File: config.mk
export PLATFORM = ihp-sg13g2
export DESIGN_NAME = program_counter
export DESIGN_NICKNAME = d
export VERILOG_FILES = /design/src/rtl/pc_pkg.sv /design/src/rtl/pc_next_sel.sv /design/src/rtl/program_counter.sv
export SDC_FILE = /design/constraint.sdc
export NUM_CORES = 1
export LEC_CHECK = 0
export BUFFER_PORTS_ARGS = -buffer_cell sg13g2_buf_2
export CORE_AREA = 20 20 83 86
export CTS_CLUSTER_DIAMETER = 60
export CTS_CLUSTER_SIZE = 7
export DETAILED_ROUTE_END_ITERATION = 7
export DIE_AREA = 0 0 103 106
export MAX_ROUTING_LAYER = Metal4
export PLACE_DENSITY = 0.78
export SYNTH_ARGS = -nofsm -noshare
export SYNTH_HDL_FRONTEND = slang
export SYNTH_SLANG_ARGS = --single-unit
File: constraint.sdc
create_clock -name clk -period 1.5 [get_ports clk]
set_input_delay 0.3 -clock clk [delete_from_list [all_inputs] [get_ports clk]]
set_output_delay 0.3 -clock clk [all_outputs]
set_load 0.01 [all_outputs]
File: src/rtl/pc_pkg.sv
// Shared types for the fetch-stage program counter: widths, address type and
// the next-address source encoding.
package pc_pkg;

    localparam int PC_W   = 10;
    localparam int OFS_W  = 8;
    localparam int PAGE_W = PC_W - OFS_W;

    typedef logic [PC_W-1:0] pc_t;

    typedef enum logic [2:0] {
        PC_INC,
        PC_START,
        PC_CALL,
        PC_RET,
        PC_LJ,
        PC_JMP,
        PC_BR
    } pc_src_e;

endpackage

File: src/rtl/pc_next_sel.sv
// Priority encoder choosing where the next program-counter value comes from,
// plus the page index for long jumps.
module pc_next_sel
    import pc_pkg::*;
(
    input  logic              start_i,
    input  logic              jump2sub_i,
    input  logic              retfsub_i,
    input  logic [3:0]        lj_i,
    input  logic              branch_i,
    input  logic              jmp_i,
    input  logic              br_i,
    output pc_src_e           src_o,
    output logic [PAGE_W-1:0] page_o
);

    always_comb begin
        src_o  = PC_INC;
        page_o = '0;
        // Lowest long-jump index wins when several page strobes are set.
        if (lj_i[0]) begin
            page_o = 2'd0;
        end else if (lj_i[1]) begin
            page_o = 2'd1;
        end else if (lj_i[2]) begin
            page_o = 2'd2;
        end else if (lj_i[3]) begin
            page_o = 2'd3;
        end

        if (start_i) begin
            src_o = PC_START;
        end else if (jump2sub_i) begin
            src_o = PC_CALL;
        end else if (retfsub_i) begin
            src_o = PC_RET;
        end else if (|lj_i) begin
            src_o = PC_LJ;
        end else if (branch_i && jmp_i) begin
            src_o = PC_JMP;
        end else if (branch_i && br_i) begin
            src_o = PC_BR;
        end
    end

endmodule

File: src/rtl/program_counter.sv
// Fetch-stage program counter: registered 10-bit address updated every clock
// from the source picked by pc_next_sel.
module program_counter
    import pc_pkg::*;
(
    input  logic             clk,
    input  logic             rst_n,
    input  logic             start,
    input  logic             branch,
    input  logic             jizr,
    input  logic             jnzr,
    input  logic             bizr,
    input  logic             bnzr,
    input  logic             jump2sub,
    input  logic             retFsub,
    input  logic             lj0,
    input  logic             lj1,
    input  logic             lj2,
    input  logic             lj3,
    input  logic [OFS_W-1:0] rz,
    input  logic [PC_W-1:0]  start_address,
    input  logic [PC_W-1:0]  subroutine,
    input  logic [PC_W-1:0]  rl,
    input  logic [PC_W-1:0]  res,
    output logic [PC_W-1:0]  rp
);

    pc_src_e           src;
    logic [PAGE_W-1:0] lj_page;
    pc_t               rp_d;
    pc_t               rp_q = '0;

    pc_next_sel u_sel (
        .start_i    (start),
        .jump2sub_i (jump2sub),
        .retfsub_i  (retFsub),
        .lj_i       ({lj3, lj2, lj1, lj0}),
        .branch_i   (branch),
        .jmp_i      (jizr | jnzr),
        .br_i       (bizr | bnzr),
        .src_o      (src),
        .page_o     (lj_page)
    );

    always_comb begin
        rp_d = rp_q + pc_t'(1);
        case (src)
            PC_START: rp_d = start_address;
            PC_CALL:  rp_d = subroutine;
            PC_RET:   rp_d = rl;
            PC_LJ:    rp_d = {lj_page, rz};
            PC_JMP:   rp_d = res;
            // In-page branch keeps the current page bits.
            PC_BR:    rp_d = {rp_q[PC_W-1:OFS_W], rz};
            default:  rp_d = rp_q + pc_t'(1);
        endcase
    end

    always_ff @(posedge clk) begin
        if (!rst_n) begin
            rp_q <= '0;
        end else begin
            rp_q <= rp_d;
        end
    end

    assign rp = rp_q;

endmodule

==> results of run 1 <==
worst max path at each step:
| stage | from | endpoint | slack (ns) | depth (start not counted) |
|---|---|---|---|---|
| 6_report | rp[0]$_SDFF_PN0_ | rp[9]$_SDFFE_PN0N_ | 0.32 | 5 |
| 5_1_grt | rp[0]$_SDFF_PN0_ | rp[4]$_SDFF_PN0_ | 0.16 | 5 |
| 4_1_cts | rp[0]$_SDFF_PN0_ | rp[9]$_SDFFE_PN0N_ | 0.30 | 5 |
| 3_5_place_dp | lj0 | rp[4]$_SDFF_PN0_ | 0.23 | 6 |
| 3_3_place_gp | lj0 | rp[4]$_SDFF_PN0_ | 0.26 | 6 |
| 2_1_floorplan | lj0 | rp[8]$_SDFFE_PN0N_ | 0.39 | 6 |
cell families (layout without fill, tap and decap cells):
family,Yosys count,after routing
AOI/OAI and AO/OA,46,46
xor gates and xnor gates,9,9
buffers and inverters,12,85
and+or+nand+nor,44,44
other,1,10
DFF,10,10
final cells by class:
class                      count  area share [%]
multi-input combinational     99           44.12
timing repair buffer          76           29.18
clock buffer                   3           1.167
tie                           10           3.113
inverter                       6           1.401
sequential                    10           21.01
power groups by stage:
stage	clock (mW)	combinational (mW)	sequential [mW]
2_1_floorplan	0	0.0647	0.398
3_3_place_gp	0	0.148	0.395
3_5_place_dp	0	0.152	0.396
4_1_cts	0.0924	0.153	0.390
5_1_grt	0.101	0.169	0.392
6_report	0.0895	0.153	0.390
cell usage in the layout (no fill, tap or decap), types with 6 or more instances in the layout:
cell,n
a21oi_1,11
inv_1,6
dfrbpq_1,10
o21ai_1,10
nand2_1,13
buf_2,74
nor2_1,8
a221oi_1,10
tiehi,10
a22oi_1,14
metrics by stage:
stage               hold WS (ns)  instance area (um^2)  worst slack, ns  util [%]
CTS                       0.3026                  2332           0.2967     61.78
detailed placement        0.3598                  2304           0.2260     61.06
global route              0.3047                  2332           0.1636     61.78
finish                    0.3064                  2332           0.3189     61.78
floorplan                 0.3474                  1677           0.3925         -
global placement          0.3461                  2304           0.2626     61.06
tightest hold or removal path, delay by kind of cell:
kind,cells,cell delay (ns)
buf+inv,1,0.07
compound gates,2,0.07
synthesized netlist by cell type:
master / count
buf_2: 1
a21oi_1: 11
nor2b_1: 1
inv_1: 6
nand2_1: 13
or2_1: 2
nand2b_1: 4
a22oi_1: 14
nor2_1: 8
nor3_1: 3
buf_4: 1
nor2b_2: 1
tiehi: 1
nand3_1: 3
nand4_1: 2
nand3b_1: 1
xor2_1: 4
dfrbpq_1: 10
nor4_2: 1
a21oi_2: 1
a221oi_1: 10
and2_1: 3
buf_1: 4
nor3_2: 1
o21ai_1: 10
xnor2_1: 5
or3_1: 1
metal layers:
layer / routed length [um] / global-route usage, % / share of wire [%]
Metal5: 0 / - / 0
Metal2: 2612 / 16.69 / 52
Metal3: 2375 / 10.47 / 47
Metal4: 73 / 0 / 1.4
==> out/qor.yml, run 1 <==
outcome:
  outcome: "complete, no violations"
logic_synthesis:
  syn-instance-count: 122
  yosysTopAreaCell: "dfrbpq_1"
  yosys_warnings: 1
  synth_area_per_cell_um2: 13.21
  ys_seq_area_share_pct: 30.42
  synth_comb_area_leader: "compound AO/OA/AOI/OAI gates"
  synth_top_area_share_pct: 30.42
  synthMuxAreaShare_pct: 0
  synth-compound-area-share_pct: 31.17
  synth-simple-area-share_pct: 24.56
  synth_cell_type_count: 27
  ys_seq_elements: 10
  synth_xor_area_share_pct: 8.111
  synth_area_leaders: "dfrbpq_1 (30%), a22oi_1 (9.4%), a221oi_1 (9.0%)"
  syn-cell-area_um2: 1611
setup_path:
  critPathTopFamily: "simple AND/OR/NAND/NOR gates"
  start_kind: "flop"
  cp_num_buf_inv: 0
  crit_fanout: 6
  crit_type: "flop to flop"
  crit_path_end_kind: "flop"
  cpPeakStageDelay_ns: 0.31
  crit_chain: "nand4_1 > nor3_1 > xor2_1 > nand2_1 > a21oi_1"
  worstPathRequired_ns: 1.53
  crit_arrival_ns: 1.22
  r2r-start: "rp[0]$_SDFF_PN0_"
  slowest_stage: "nand4_1"
  reg2reg_to: "rp[9]$_SDFFE_PN0N_"
  r2r_slack_ns: 0.32
  r2r_cells: 5
power:
  combPwrFrac_pct: 24.1
  total_power_uw: 632.6
  p_leak_nw: 96.95
  intPower_uw: 501.8
  p_sw_share_pct: 20.66
  pwr-share-clk_pct: 14.1
  power.switching_uw: 130.7
  power_density_nw_per_um2: 271.3
  pwr-share-seq_pct: 61.7
  max-vdd-ir-drop_v: 0.001898
timing:
  finalCriticalPeriod_ns: 1.181
  fin_crit_sh_pct: 78.74
  rsz0062_at_grt: "no"
  fmax_mhz: 846.6
  final.setup_skew_ns: 0.001206
  setup_violations: 0
  worst_slew_pin_slew_ns: 0.2985
  slew_viol_final: 0
  finalHoldViolCount: 0
  setup_tns_ns: 0
  drv_fanout: 0
  relSlewSlack_pct: 88.10
floorplan:
  tap-cell-count: 0
  start_util_pct: 42.69
  coreArea_um2: 3774
  num_io_pins: 72
  placementRows: 16
  die_x_um: 103
  die-area_um2: 10920
  die_h_um: 106
layout:
  drive_gt1_share_pct: 38.24
  final_nets: 268
  fillers: 236
  layout.cells.non_filler: 204
  seqCellArea_um2: 489.9
  antennaDiodeCount: 0
  area_growth_pct: 44.71
  largest_register_ff_count: 10
  multi_input_area_um2: 1029
clock_network:
  clkTransAtPathRegs_ns: 0.05
  postCtsHoldBufs: 0
  cts_tree: "built"
  tritoncts.num_buffers: 3
  cts.sinks: 10
  clockBufferDepth: 2
  post_cts_resize_count: 0
  clockRootBuffer: "buf_2"
  clk_latency_ns: 0.15
  cts.htree.levels: 1
  post-cts-setup-buffers: 0
drt:
  wl_mm: 5.061
  drt-initial-drc-count: 74
  antenna_left: 0
  vias: 1137
  vias_per_cell: 5.574
  firstDrtPassIters: 4
  route.detailed.drc: 0
  wl_per_cell_um: 24.81
global_route:
  grt_pass1_wl_mm: 7.624
  grt_pass1_vias: 1210
  grt_usage_pct: 9.218
  grt-ovfl-total: 0
  grt_start_max_net_pins: 9
  grt_antenna_before_repair: 0
placed_design:
  placedCellCount: 201
  io_buffers: 71
  place_congestion: 0.8365
  dp_hpwl_mm: 4.517
hold_path:
  whs_path_depth: 3
  min_from: "rst_n"
  worstHoldEndpoint: "rp[8]$_SDFFE_PN0N_"
  hold_class: "input port to flop"
job:
  max_cap_viol_count: 0
No activity file was read; power rests on OpenSTA's default activity.
==> inputs of run 2 (changes only) <==
--- a/config.mk
+++ b/config.mk
@@ -6,13 +6,13 @@
 export NUM_CORES = 1
 export LEC_CHECK = 0
 export BUFFER_PORTS_ARGS = -buffer_cell sg13g2_buf_2
-export CORE_AREA = 20 20 83 86
+export CORE_MARGIN = 20
+export CORE_UTILIZATION = 39
 export CTS_CLUSTER_DIAMETER = 60
 export CTS_CLUSTER_SIZE = 7
 export DETAILED_ROUTE_END_ITERATION = 7
-export DIE_AREA = 0 0 103 106
 export MAX_ROUTING_LAYER = Metal4
-export PLACE_DENSITY = 0.78
+export PLACE_DENSITY = 0.77
 export SYNTH_ARGS = -nofsm -noshare
 export SYNTH_HDL_FRONTEND = slang
 export SYNTH_SLANG_ARGS = --single-unit
==> constraint.sdc (replaced) <==
create_clock -name clk -period 1 [get_ports clk]
set_input_delay 0.2 -clock clk [delete_from_list [all_inputs] [get_ports clk]]
set_output_delay 0.2 -clock clk [all_outputs]
set_load 0.01 [all_outputs]
==> run 2 against run 1 <==
  * Final cell count up 11%
  * Final area up 8.2%
  * Fmax up 19%
  * First-iteration DRC count down 18%
  * Combinational power up 66%
  * Global-route usage up 0.34 points
  * Worst setup slack worse by 0.31 ns
  * Count of clock-buffer cells in the layout up 1
  * Register-to-register slack worse by 0.31 ns
  * Clock skew about the same
  * Power up 57%
==> out/qor.yml, run 2 (synthesis results as in run 1) <==
power:
  power_density_nw_per_um2: 394.5
  max-vdd-ir-drop_v: 0.001327
  total_power_uw: 995.6
  p_leak_nw: 91.55
timing:
  final.setup_skew_ns: 0.001479
  fin_crit_sh_pct: 98.87
  relSlewSlack_pct: 93.41
  drv_fanout: 0
  finalHoldViolCount: 0
  slew_viol_final: 0
  fmax_mhz: 1011
  setup_violations: 0
  finalCriticalPeriod_ns: 0.9887
  worst_slew_pin_slew_ns: 0.1653
  rsz0062_at_grt: "yes"
placed_design:
  io_buffers: 71
  place_area_um2: 2429
  place_congestion: 0.7554
  dp_hpwl_mm: 4.670
job:
  max_cap_viol_count: 0
layout:
  final_common_cell: "buf_2"
  finish.instance_area_um2: 2524
  seqCellArea_um2: 500.8
  largest_register_ff_count: 10
  mostFrequentLayoutCells: "buf_2 (77), buf_1 (24), a22oi_1 (14)"
  fin_util_pct: 65.37
  fillers: 240
  multi_input_area_um2: 1045
  final_nets: 289
  drive_gt1_share_pct: 39.82
  antennaDiodeCount: 0
  area_growth_pct: 56.64
global_route:
  grt_antenna_before_repair: 0
  grt_pass1_vias: 1319
  grt_usage_pct: 9.562
  grt-ovfl-total: 0
  grt_pass1_wl_mm: 8.107
  grt_start_max_net_pins: 11
floorplan:
  coreArea_um2: 3861
  die_x_um: 104.3
  placementRows: 16
  num_io_pins: 72
  start_util_pct: 41.73
  die-area_um2: 10870
  die_h_um: 104.3
  tap-cell-count: 0
drt:
  wl_mm: 5.298
  firstDrtPassIters: 4
  route.detailed.drc: 0
  antenna_left: 0
  vias_per_cell: 5.425
  drt-initial-drc-count: 61
  wl_metal2_mm: 2.865
  vias: 1226
  dr_wl_metal3_mm: 2.323
  wl_metal4_um: 109
  wl_per_cell_um: 23.44
clock_network:
  clockRootBuffer: "buf_2"
  cts_tree: "built"
  cts.htree.levels: 1
  cts.sinks: 10
  clkTransAtPathRegs_ns: 0.06
  postCtsHoldBufs: 0
  clk_latency_ns: 0.16
  clockBufferDepth: 2
  tritoncts.num_buffers: 3
setup_path:
  crit_path_end_kind: "flop"
  crit_type: "flop to flop"
  crit_fanout: 6
  start_kind: "flop"
  worstPathRequired_ns: 1.04
  crit_arrival_ns: 1.03
  r2r_cells: 6
  r2r_slack_ns: 0.01
hold_path:
  hold_class: "input port to flop"
  whs_path_depth: 3
outcome:
  outcome: "complete, no violations"
[run 2: area by class of cell]
type | count | share of cell area [%]
clock buffers | 4 | 1.366
inverters | 6 | 1.294
multi-input cells | 99 | 41.41
flip-flops and latches | 10 | 19.84
tie cells | 10 | 2.876
repair buffers | 97 | 33.21
[run 2: final timing paths]
kind                      start                 end
min reg2reg  rp[9]$_SDFFE_PN0N_  rp[9]$_SDFFE_PN0N_
max reg2reg    rp[3]$_SDFF_PN0_    rp[6]$_SDFF_PN0_
min                       rst_n  rp[8]$_SDFFE_PN0N_
max            rp[3]$_SDFF_PN0_    rp[6]$_SDFF_PN0_
[run 2: worst max-delay path: stages (launching register included)]
cell and delay [ns]:
dfrbpq_2 0.20, nand4_1 0.11, buf_2 0.14, nor3_2 0.11, xor2_1 0.15, nand2_1 0.08, a21oi_1 0.08
[run 2: power by group]
part / internal [mW] / switching, mW / total [mW]
logic: 0.136 / 0.117 / 0.254
registers: 0.573 / 0.0125 / 0.586
clock network: 0.0709 / 0.0849 / 0.156
[run 2: timing repair]
action,in CTS,in global routing
pin swaps,1,5
gates resized for setup,2,5
setup buffers,0,4
endpoints found under the setup margin,3,8
[run 2: per-stage QoR]
step | TNS, ns | std cells | hold WS (ns) | setup WS (ns)
2_1_floorplan | -0.002547 | 131 | 0.2871 | -0.002547
3_3_place_gp | -0.2907 | 217 | 0.3493 | -0.03950
3_5_place_dp | -0.6632 | 217 | 0.3581 | -0.1031
4_1_cts | 0 | 221 | 0.2005 | 0.006006
5_1_grt | -0.1581 | 226 | 0.1871 | -0.04627
6_report | 0 | 226 | 0.2009 | 0.01128
[run 2: routing by layer]
layer	part of all wire, %	GRT usage, %	vias up
Metal5	0	-	-
Metal4	2.1	0	0
Metal3	44	10.38	20
Metal2	54	18.02	548
Metal1	-	-	658
==> inputs of run 3 (changes only) <==
--- a/config.mk
+++ b/config.mk
@@ -12,7 +12,7 @@
 export CTS_CLUSTER_SIZE = 7
 export DETAILED_ROUTE_END_ITERATION = 7
 export MAX_ROUTING_LAYER = Metal4
-export PLACE_DENSITY = 0.77
+export PLACE_DENSITY_LB_ADDON = 0.15
 export SYNTH_ARGS = -nofsm -noshare
 export SYNTH_HDL_FRONTEND = slang
 export SYNTH_SLANG_ARGS = --single-unit
==> run 3 against run 2 <==
  * Core utilization up 0.23 points
  * Largest cell class unchanged
  * Combinational power about the same
  * Wire length rose by 4.5%
  * Sequential share of layout area fell by 0.21 points
  * Critical path depth stayed put
  * Highest routed layer unchanged
  * Power shrank 0.92%
  * First-iteration DRC count is 67% higher
  * Largest power group unchanged
  * Die area is the same
  * Clock power shrank 7%
  * Sequential power about the same
==> out/qor.yml, run 3 (synthesis results as in run 1) <==
timing:
  worst_slack_ns: 0.04143
  fin_crit_sh_pct: 95.86
  rsz0062_at_grt: "yes"
  finalCriticalPeriod_ns: 0.9586
  setup_violations: 0
  finalHoldViolCount: 0
  relSlewSlack_pct: 92.81
  fmax_mhz: 1043
  slew_viol_final: 0
  final.setup_skew_ns: 0.005100
  worst_slew_pin_slew_ns: 0.1802
  drv_fanout: 0
clock_network:
  cts.sinks: 10
  tritoncts.num_buffers: 3
  clockRootBuffer: "buf_2"
  clkTransAtPathRegs_ns: 0.06
  postCtsHoldBufs: 0
  cts.htree.levels: 1
  cts_tree: "built"
  clk_latency_ns: 0.16
  clockBufferDepth: 2
outcome:
  outcome: "complete, no violations"
layout:
  antennaDiodeCount: 0
  mostFrequentLayoutCells: "buf_2 (77), buf_1 (24), a22oi_1 (14)"
  finish.instance_area_um2: 2533
  fillers: 235
  largest_register_ff_count: 10
  final_common_cell: "buf_2"
  final_nets: 290
  layout.cells.non_filler: 227
  area_growth_pct: 57.21
  fin_util_pct: 65.60
  drive_gt1_share_pct: 38.77
power:
  p_leak_nw: 92.41
  total_power_uw: 986.4
  max-vdd-ir-drop_v: 0.002477
  power_density_nw_per_um2: 389.4
setup_path:
  crit_path_end_kind: "flop"
  crit_fanout: 4
  critPathTopFamily: "simple AND/OR/NAND/NOR gates"
  crit_chain: "buf_2 > nor4_2 > nor2b_2 > nand4_1 > o21ai_1 > a21oi_1"
  start_kind: "input port"
  cp_num_buf_inv: 1
  slowest_stage: "nor4_2"
  worst-path-stages: 6
  cpPeakStageDelay_ns: 0.18
  r2r_cells: 6
  worstPathRequired_ns: 1.04
  crit_arrival_ns: 1.00
  crit_type: "input port to flop"
drt:
  firstDrtPassIters: 4
  route.detailed.drc: 0
  wl_per_cell_um: 24.38
  vias_per_cell: 5.256
  wl_mm: 5.535
  vias: 1193
  wl_metal2_mm: 2.954
  antenna_left: 0
  dr_wl_metal3_mm: 2.486
  wl_metal4_um: 94
  drt-initial-drc-count: 102
global_route:
  grt_antenna_before_repair: 0
  grt_start_max_net_pins: 9
  grt-ovfl-total: 0
  use_metal3_pct: 11.12
  metal4_usage_pct: 0.1811
  top_usage_layer: "Metal2"
  use_metal2_pct: 17.88
  grt_pass1_vias: 1242
  grt_usage_pct: 9.873
  grt_pass1_wl_mm: 8.222
hold_path:
  whs_path_depth: 3
  hold_class: "input port to flop"
placed_design:
  place_area_um2: 2439
  io_buffers: 71
  pre_cts_slack_ns: -0.1336
  place_congestion: 0.7866
  placedCellCount: 218
  dp_hpwl_mm: 4.870
floorplan:
  placementRows: 16
  num_io_pins: 72
  coreArea_um2: 3861
  die_x_um: 104.3
  tap-cell-count: 0
  die_h_um: 104.3
  die-area_um2: 10870
  start_util_pct: 41.73
job:
  max_cap_viol_count: 0
## run 3: timing repair
item	CTS	global route
setup buffers	0	5
gates resized for setup	0	3
setup endpoints to repair	0	5
## run 3: report_power, final
part           switching, mW  internal (mW)
Sequential            0.0134          0.573
Combinational          0.119          0.136
Clock                 0.0742         0.0706
## run 3: path summary, 6_finish.rpt
path	from	end	slack, ns
max reg2reg	rp[3]$_SDFF_PN0_	rp[6]$_SDFF_PN0_	0.04
min	rst_n	rp[9]$_SDFFE_PN0N_	0.21
max	lj1	rp[8]$_SDFFE_PN0N_	0.04
min reg2reg	rp[9]$_SDFFE_PN0N_	rp[9]$_SDFFE_PN0N_	0.38
## run 3: stage by stage
stage	hold WS, ns	TNS, ns
2_1_floorplan	0.2871	-0.002547
3_3_place_gp	0.3455	-0.6010
3_5_place_dp	0.3744	-0.8346
4_1_cts	0.2141	0
5_1_grt	0.2120	-0.07400
6_report	0.2148	0
## run 3: final cells by class
type,count,area [um^2],share of cell area [%]
sequential,10,497.1,19.63
inverter,6,32.66,1.289
tie,10,72.58,2.865
clock buffer,4,34.47,1.361
timing repair buffer,98,852.8,33.67
multi-input combinational,99,1043,41.19
## run 3: layer usage
layer	part of all wire (%)	vias to the layer above
Metal5	0	-
Metal4	1.7	0
Metal3	45	18
Metal2	53	512
Metal1	-	663
## run 3: worst reg2reg max path: stages (launching register included)
cell	delay, ns
dfrbpq_2	0.19
nand4_1	0.11
buf_2	0.14
nor3_2	0.13
xor2_1	0.13
nand2_1	0.06
a21oi_1	0.07
